**config.mk**
```make
export PLATFORM = ihp-sg13g2
export DESIGN_NAME = wait_scheduler
export DESIGN_NICKNAME = d
export VERILOG_FILES = /design/src/rtl/wait_scheduler.sv
export SDC_FILE = /design/constraint.sdc
export NUM_CORES = 1
export LEC_CHECK = 0
export CORE_UTILIZATION = 60
export DETAILED_ROUTE_END_ITERATION = 10
export DONT_BUFFER_PORTS = 1
export GPL_TIMING_DRIVEN = 0
export PLACE_DENSITY = 0.77
export SLEW_MARGIN = 15
export SYNTH_ARGS = -nofsm -noshare
export SYNTH_HDL_FRONTEND = slang
export SYNTH_SLANG_ARGS = --single-unit
```
**constraint.sdc**
```tcl
create_clock -name clk -period 1.65 [get_ports clk]
set_input_delay 0.0825 -clock clk [delete_from_list [all_inputs] [get_ports clk]]
set_output_delay 0.0825 -clock clk [all_outputs]
set_load 0.01 [all_outputs]
```
**src/rtl/wait_scheduler.sv**
```systemverilog
// wait_scheduler: per-bus-cycle Z80 /WAIT generator for the VG8020 bus.
// A new memory or IO cycle latches the lowest selected requester. Its
// programmed wait count (plus the M1 extra on opcode fetches) is inserted
// first, then the requester's own active-low WAIT line is honoured.
// Optional build macro: WAIT_SCHED_TIMEOUT_EN bounds the external hold to
// TIMEOUT cycles and raises a sticky timeout flag when it expires.
module wait_scheduler #(
  parameter int N_REQ    = 4,
  parameter int CNT_W    = 4,
  parameter int M1_EXTRA = 1,
  parameter int TIMEOUT  = 255,
  localparam int IDX_W   = (N_REQ > 1) ? $clog2(N_REQ) : 1
) (
  input  logic             clk,
  input  logic             rst,
  input  logic             nm1,
  input  logic             nmreq,
  input  logic             niorq,
  input  logic             nrfsh,
  input  logic [N_REQ-1:0] sel,
  input  logic [N_REQ-1:0] nextwait,
  input  logic             cfg_we,
  input  logic [IDX_W-1:0] cfg_idx,
  input  logic             cfg_io,
  input  logic [CNT_W-1:0] cfg_data,
  output logic             nwait,
  output logic             busy,
  output logic [IDX_W-1:0] active_idx,
  output logic             timeout
);

  localparam logic [CNT_W:0] M1X = (CNT_W + 1)'(M1_EXTRA);

  typedef enum logic [1:0] {
    IDLE,
    COUNT,
    HOLD,
    DONE
  } state_t;

  state_t           state;
  logic [CNT_W-1:0] mem_tbl [N_REQ];
  logic [CNT_W-1:0] io_tbl  [N_REQ];
  logic             prev_idle;
  logic             sel_valid;
  logic [CNT_W:0]   cnt;

  logic             strobe_idle;
  logic             is_refresh;
  logic             is_inta;
  logic             start;
  logic             start_valid;
  logic [IDX_W-1:0] start_idx;
  logic [CNT_W-1:0] entry;
  logic [CNT_W:0]   total;
  logic             start_held;
  logic             cur_held;

`ifdef WAIT_SCHED_TIMEOUT_EN
  localparam int TO_W = (TIMEOUT > 1) ? $clog2(TIMEOUT + 1) : 1;
  localparam logic [TO_W-1:0] HOLD_LAST = TO_W'(TIMEOUT - 1);
  logic [TO_W-1:0] hold_cnt;
  logic            timeout_q;
`endif

  assign strobe_idle = nmreq & niorq;
  assign is_refresh  = ~nmreq & ~nrfsh;
  assign is_inta     = ~nm1 & ~niorq;
  assign start       = (state == IDLE) && prev_idle && !strobe_idle &&
                       !is_refresh && !is_inta;

  // Priority pick of the lowest-numbered selected requester.
  always_comb begin
    start_valid = 1'b0;
    start_idx   = '0;
    for (int i = N_REQ - 1; i >= 0; i--) begin
      if (sel[i]) begin
        start_valid = 1'b1;
        start_idx   = IDX_W'(i);
      end
    end
  end

  // Programmed wait for the cycle being started; an IO strobe selects the IO entry.
  always_comb begin
    entry = '0;
    if (start_valid) begin
      entry = (~niorq) ? io_tbl[start_idx] : mem_tbl[start_idx];
    end
    total = {1'b0, entry} + ((~nm1) ? M1X : '0);
  end

  assign start_held = start_valid && !nextwait[start_idx];
  assign cur_held   = sel_valid && !nextwait[active_idx];
  assign busy       = (state != IDLE);

`ifdef WAIT_SCHED_TIMEOUT_EN
  assign timeout = timeout_q;
`else
  assign timeout = 1'b0;
`endif

  // Wait table, strobe history and the per-cycle WAIT state machine.
  always_ff @(posedge clk) begin
    if (rst) begin
      state      <= IDLE;
      nwait      <= 1'b1;
      active_idx <= '0;
      sel_valid  <= 1'b0;
      cnt        <= '0;
      prev_idle  <= 1'b0;
      for (int i = 0; i < N_REQ; i++) begin
        mem_tbl[i] <= '0;
        io_tbl[i]  <= '0;
      end
`ifdef WAIT_SCHED_TIMEOUT_EN
      hold_cnt  <= '0;
      timeout_q <= 1'b0;
`endif
    end else begin
      prev_idle <= strobe_idle;

      if (cfg_we && (int'(cfg_idx) < N_REQ)) begin
        if (cfg_io) begin
          io_tbl[cfg_idx] <= cfg_data;
        end else begin
          mem_tbl[cfg_idx] <= cfg_data;
        end
      end

      case (state)
        IDLE: begin
          nwait <= 1'b1;
          if (start) begin
            active_idx <= start_idx;
            sel_valid  <= start_valid;
            if (total != '0) begin
              state <= COUNT;
              cnt   <= total - 1'b1;
              nwait <= 1'b0;
            end else if (start_held) begin
              state <= HOLD;
              nwait <= 1'b0;
`ifdef WAIT_SCHED_TIMEOUT_EN
              hold_cnt <= '0;
`endif
            end else begin
              state <= DONE;
            end
          end
        end

        COUNT: begin
          if (strobe_idle) begin
            state <= IDLE;
            nwait <= 1'b1;
          end else if (cnt == '0) begin
            if (cur_held) begin
              state <= HOLD;
              nwait <= 1'b0;
`ifdef WAIT_SCHED_TIMEOUT_EN
              hold_cnt <= '0;
`endif
            end else begin
              state <= DONE;
              nwait <= 1'b1;
            end
          end else begin
            cnt <= cnt - 1'b1;
          end
        end

        HOLD: begin
          if (strobe_idle) begin
            state <= IDLE;
            nwait <= 1'b1;
          end else if (!cur_held) begin
            state <= DONE;
            nwait <= 1'b1;
`ifdef WAIT_SCHED_TIMEOUT_EN
          end else if (hold_cnt == HOLD_LAST) begin
            state     <= DONE;
            nwait     <= 1'b1;
            timeout_q <= 1'b1;
          end else begin
            hold_cnt <= hold_cnt + 1'b1;
`endif
          end
        end

        DONE: begin
          nwait <= 1'b1;
          if (strobe_idle) begin
            state <= IDLE;
          end
        end

        default: begin
          state <= IDLE;
          nwait <= 1'b1;
        end
      endcase
    end
  end

endmodule
```
# Word level (Yosys, flattened, before mapping)

Memory sizes are Yosys's and may differ from the RTL's.
Index checks and enable logic that the tools add are counted.

$lt $le $gt $ge: 2
$add $sub $neg: 3
Bitwise logic cells: 7
Mux-type cells: 55
Reduce and logical (&&, ||, !) cells: 22
Eq/ne operators: 10

Operator list:

| kind                                                | number |
|---|---|
| two-way mux 1 bit                                   | 29 |
| two-way mux 2 bit                                   | 13 |
| two-way mux 5 bit                                   | 4 |
| two-way mux 4 bit                                   | 4 |
| one-hot mux 5 bit (2 select lines)                  | 1 |
| subtractor 5 x 1 -> 5 bit (second input constant)   | 2 |
| != test 2 bit (second input constant)               | 4 |
| one-hot mux 2 bit (4 select lines)                  | 1 |
| OR reduction 4 bit                                  | 2 |
| logical AND 1 bit                                   | 6 |
| < comparator 2 x 3 -> 1 bit (second input constant) | 2 |
| != test 3 bit (second input constant)               | 2 |
| adder 4 x 1 -> 5 bit                                | 1 |
| logical NOT 1 bit                                   | 5 |
| logical NOT 5 bit                                   | 1 |
| AND reduction 5 bit                                 | 1 |
| nonzero test 5 bit                                  | 1 |
| binary-select mux 1 bit (select 2 bit)              | 2 |
| == test 2 bit (second input constant)               | 2 |
| NOT 1 bit                                           | 4 |
| one-hot mux 1 bit (4 select lines)                  | 1 |
| AND reduction 2 bit                                 | 2 |
| AND reduction 4 bit                                 | 1 |
| nonzero test 2 bit                                  | 2 |
| 4 further kinds                                     | 6 |

Input port bits: 22
Memories kept: 2
Flip-flop bits (word level): 12
Bits in writable memories: 32
Output and inout port bits: 5

Memories:

| name    | depth | width | rd ports | clocked after Yosys merged registers in | write ports | RTL line | source |
|---|---|---|---|---|---|---|---|
| io_tbl  | 4     | 4     | 1        | 0                                       | 4           | 43       | `logic [CNT_W-1:0] io_tbl [N_REQ];` |
| mem_tbl | 4     | 4     | 1        | 0                                       | 4           | 42       | `logic [CNT_W-1:0] mem_tbl [N_REQ];` |

# Longest topological paths before layout

Depth in word-level cells: 12
Depth in mapped cells: 10
Gate-level depth less buffers: 9

# Least setup slack after synthesis

No wires, ideal clock.

Kind: input-to-reg
Start point: in niorq
End point: reg cnt[3]
Setup time: 0.126 ns
Data required time: 1.524 ns
Data arrival time: 1.360 ns
Stages on the path: 10
Path slack: 0.164 ns
Path through: buf_16 > mux2_1 > nand3_1 > a221oi_1 > o21ai_1 > nor3_2 > o21ai_1 > a221oi_1 > or4_1 > nand3_1

Longest elaborated chain between the ends: 7
Elaborated cells on any way between the ends: 20

Ends and longest elaborated chain:

| what                                                                      | RTL line | source |
|---|---|---|
| from (decl)                                                               | 18       | `input logic niorq,` |
| two-way mux 4 bit or bitwise AND 1 bit (tied branches)                    | 88, 66   |  |
| two-way mux 4 bit or logical NOT 1 bit (tied branches)                    | 87, 69   |  |
| adder 4 x 1 -> 5 bit or logical AND 1 bit (tied branches)                 | 90, 69   |  |
| subtractor 5 x 1 -> 5 bit or logical AND 1 bit (tied branches)            | 139, 69  |  |
| two-way mux 5 bit or logical AND 1 bit (tied branches)                    | 137, 70  |  |
| two-way mux 5 bit or != test 2 bit (tied branches)                        | n/a      |  |
| one-hot mux 5 bit (2 select lines) or AND reduction 5 bit (tied branches) | n/a      |  |
| to (signal assigned)                                                      | 139      | `cnt <= total - 1'b1;` |
| to (signal assigned)                                                      | 169      | `cnt <= cnt - 1'b1;` |
| to (decl)                                                                 | 46       | `logic [CNT_W:0] cnt;` |

Several ways; a longest one is shown, not always the timed one. The select of a mux whose other input is x is not followed.
A chain may end at the register's enable or synchronous reset.

# Final worst setup path

Start point: mem mem_tbl[3][0]
End point: reg cnt[2]

Longest elaborated chain between the ends: 8
Elaborated cells on any way between the ends: 11

Ends and longest elaborated chain:

| what                               | RTL line | source |
|---|---|---|
| from (decl)                        | 42       |  |
| memory (4 x 4 bit) (*)             | n/a      |  |
| two-way mux 4 bit (*)              | 88       | `entry = (~niorq) ? io_tbl[start_idx] : mem_tbl[start_idx];` |
| two-way mux 4 bit (*)              | 87       | `if (start_valid) begin` |
| adder 4 x 1 -> 5 bit (*)           | 90       | `total = {1'b0, entry} + ((~nm1) ? M1X : '0);` |
| subtractor 5 x 1 -> 5 bit          | 139      |  |
| two-way mux 5 bit                  | 137      | `if (total != '0) begin` |
| two-way mux 5 bit                  | 134      | `if (start) begin` |
| one-hot mux 5 bit (2 select lines) | 131      | `case (state)` |

Every way passes the cells marked *; elsewhere a longest branch is shown, timed or not. The select of a mux whose other input is x is not followed.

==> results by group <==
Outcome
  – Outcome: finished clean

Setup path
  – Worst reg2reg path endpoint: cnt[2]
  – Crit path capture: cnt[2]
  – WS Path Type: reg2reg
  – Worst r2r src: mem_tbl[3][0]
  – Setup crit start kind: register
  – Worst setup EP type: register
  – Register-to-Register Path Depth: 11
  – Flop-to-flop setup slack: 0.05 ns
  – Crit path max fanout: 5
  – Required time of the critical path: between 1.5 and 2 ns
  – Critical path launch point: mem_tbl[3][0]
  – WP data arrival: 1.72 ns

Power and ir drop
  – Sw Share: 18.33%
  – VDD IR-drop max: 0.003334 V
  – Sequential share of power: 68.2%
  – Net Switching: between 0.3 and 0.4 mW
  – Clock power share: 20.9%
  – Lkg Pwr: 157.0 nW
  – Int Power: 1.779 mW
  – Pwr Density: 381.8 nW/um2
  – Gate power share: 10.8%
  – Tot Pwr: 2.178 mW

Routing
  – DRT Pass-1 Iters: 4
  – Final wirelength: approximately 10000 um
  – DR DRC count: 0
  – 1st-iter DRT viols: approximately 160
  – WL per Instance: ~25 um
  – DR vias: ~2.5k
  – WL Metal2: 5340 um
  – WL Metal4: 549 um
  – Via density: 6.206
  – Post-route ant nets: 0
  – Metal3 WL post-DR: 3986 um

Final layout
  – P&R area growth vs syn: 15.00%
  – N_diodes: 0
  – Share of layout cells above drive strength 1: 6.452%
  – Final Non-Filler Cells: between 400 and 500
  – Layout fillers: 379
  – Final nets: 423

Timing
  – Setup TNS: 0 ns
  – Minimum clock period: 1.604 ns
  – Final Hold Violating Endpoints: 0
  – Final Skew: around 0.0055 ns
  – Crit share post-route: 97.19%
  – Count of pins over their slew limit: 0
  – Max Fclk: 623.6 MHz
  – RSZ-0062 raised after global routing: true
  – Max-fanout violation count: 0
  – Slew margin rel.: 71.17%
  – Final setup viols: 0
  – Worst Tran Pin Value: 0.7230 ns
  – Setup ws final: 0.04642 ns

Synthesis
  – Synthesized area per cell: 15.50 um2
  – Post-synth top area cell: dfrbpq_1
  – Mapped Area: 4961 um2
  – Synth Flop Type: dfrbpq_1
  – Count leader, synth: nand2_1
  – Syn. warnings: 1
  – Seq cells post-synth: between 40 and 50
  – Share of the synthesized area in the top cell type: 43.45%
  – Most frequent cells after synthesis: nand2_1 (55), dfrbpq_1 (44), a21oi_1 (30)
  – Mapped Cells: 320
  – Cell variety after synth: 32
  – Sequential element share of the synthesized area: between 40% and 50%
  – Top post-synthesis cells by area: dfrbpq_1 (43%), nand2_1 (8.0%), a21oi_1 (5.5%), mux2_1 (5.5%), o21ai_1 (5.3%)

Placement
  – Port Buffers: 0
  – Routability congestion estimate: 0.4802
  – DP HPWL: roughly 7600 um
  – Placed cell count: 374
  – Pre-CTS setup slack: -0.3745 ns

Clocking
  – TritonCTS Buffers: 9
  – CTS root buf: buf_4
  – CTS tree: built
  – Worst-Skew Late Latency: 0.24 ns
  – Maximum root-to-sink buffer count: 2
  – CTS H-tree lvls: 3
  – Clock sinks: 44
  – Clock-pin slew on the worst setup and hold paths: 0.05 ns

Floorplanning
  – Die width: 125.9 um
  – Die Y: between 100 and 150 um
  – Rows: 23
  – Core Area: 7845 um2
  – DIE AREA: 15,860 um2
  – Tapcells: 0
  – IO Pins: 27
  – Initial Utilization: a little over three fifths

Global route
  – Global-route wire length before repair: between 15,000 and 20,000 um
  – Vias in the first global route: around 2.4k
  – Pin count of the biggest net entering global routing: 9
  – Gr usage total: under 10%
  – Grt ovf: 0
  – Initial antenna violation count: 0

Flow run
  – Max cap viols: 0

Hold path
  – Type of the worst min-delay path: in2reg
-- critical path: stages, from the launching register on --
cell and delay (ns):
dfrbpq_2 0.19, mux2_1 0.11, nand3_1 0.10, a221oi_1 0.21
o21ai_1 0.10, buf_4 0.10, nor3_2 0.10, o21ai_1 0.08
a221oi_1 0.24, buf_1 0.13, nor2_2 0.04, a21oi_2 0.07
-- kinds of logic after synthesis --
kind of cell    synth area share [%]
xor+xnor                       1.170
simple gates                   26.96
flops                          43.45
mux                            10.10
other cells                   0.2926
compound gates                 14.08
buf+inv                        3.950
-- power groups by stage --
stage | Sequential, mW | Combinational [mW] | Clock [mW]
floorplan | 1.50 | 0.163 | 0
global placement | 1.50 | 0.197 | 0
detailed placement | 1.50 | 0.208 | 0
CTS | 1.48 | 0.222 | 0.459
global route | 1.49 | 0.261 | 0.503
finish | 1.49 | 0.236 | 0.456
-- routing by layer --
metal	track usage, %	share of wire (%)	vias to the layer above
Metal1	-	-	1283
Metal2	24.12	54	1135
Metal3	12.88	40	83
Metal4	0.3304	5.6	0
Metal5	0	0	-
-- how the worst min path moves through the flow --
stage,startpoint,end,cells after the start
6_report,nmreq,prev_idle,2
4_1_cts,nmreq,prev_idle,2
3_3_place_gp,cfg_data[1],io_tbl[1][1],2
3_5_place_dp,cfg_data[2],mem_tbl[0][2],2
5_1_grt,nmreq,prev_idle,2
2_1_floorplan,cfg_data[0],io_tbl[1][0],2
-- layout make-up --
class | instances | area (um2) | area share, %
tie cells | 45 | 326.6 | 5.725
multi-input cells | 251 | 2627 | 46.06
inverters | 10 | 56.25 | 0.9860
repair buffers | 27 | 243.1 | 4.262
clock inverters | 4 | 21.77 | 0.3817
clock buffers | 9 | 130.6 | 2.290
plain buffers | 13 | 141.5 | 2.481
flip-flops and latches | 44 | 2157 | 37.82
-- sequential cells by signal, summed over array words and instances (netlist names) --
signal,count
prev_idle,1
mem_tbl,16
nwait,1
state,2
io_tbl,16
sel_valid,1
active_idx,2
cnt,5
-- repair_timing --
| item | 4_1_cts | 5_1_grt |
|---|---|---|
| pin swaps | 1 | 8 |
| hold buffers | 4 | 0 |
| setup endpoints to repair | 3 | 3 |
| gates resized for setup | 2 | 8 |
| setup buffers | 1 | 12 |
| endpoints found under the hold margin | 32 | 0 |
-- per-stage QoR --
step	area [um2]	util, %	hold WS [ns]
after floorplan	5273	-	0.1781
after global placement	5273	67.21	0.1833
after CTS	5583	71.16	0.02279
final	5704	72.71	0.03203
after detailed placement	5352	68.22	0.1854
after global routing	5704	72.71	0.03697
-- layout by cell type (no fill, tap or decap), types with 2 or more instances in the layout --
cell type / instances
nand2_1: 55
tiehi: 44
dfrbpq_1: 43
buf_1: 30
o21ai_1: 29
a21oi_1: 28
nor2_1: 19
nand2b_1: 17
mux2_1: 15
inv_1: 13
nor2b_1: 12
buf_4: 11
nor3_1: 10
and3_1: 9
nand3_1: 6
mux4_1: 6
nor4_1: 5
a22oi_1: 5
and2_1: 5
nor2_2: 4
or2_1: 4
a221oi_1: 4
a21o_1: 4
dlygate4sd3_1: 4
buf_2: 3
xnor2_1: 3
or4_1: 2
nor3_2: 2
a21oi_2: 2
nand4_1: 2
Power figures use the tool's default switching activity.
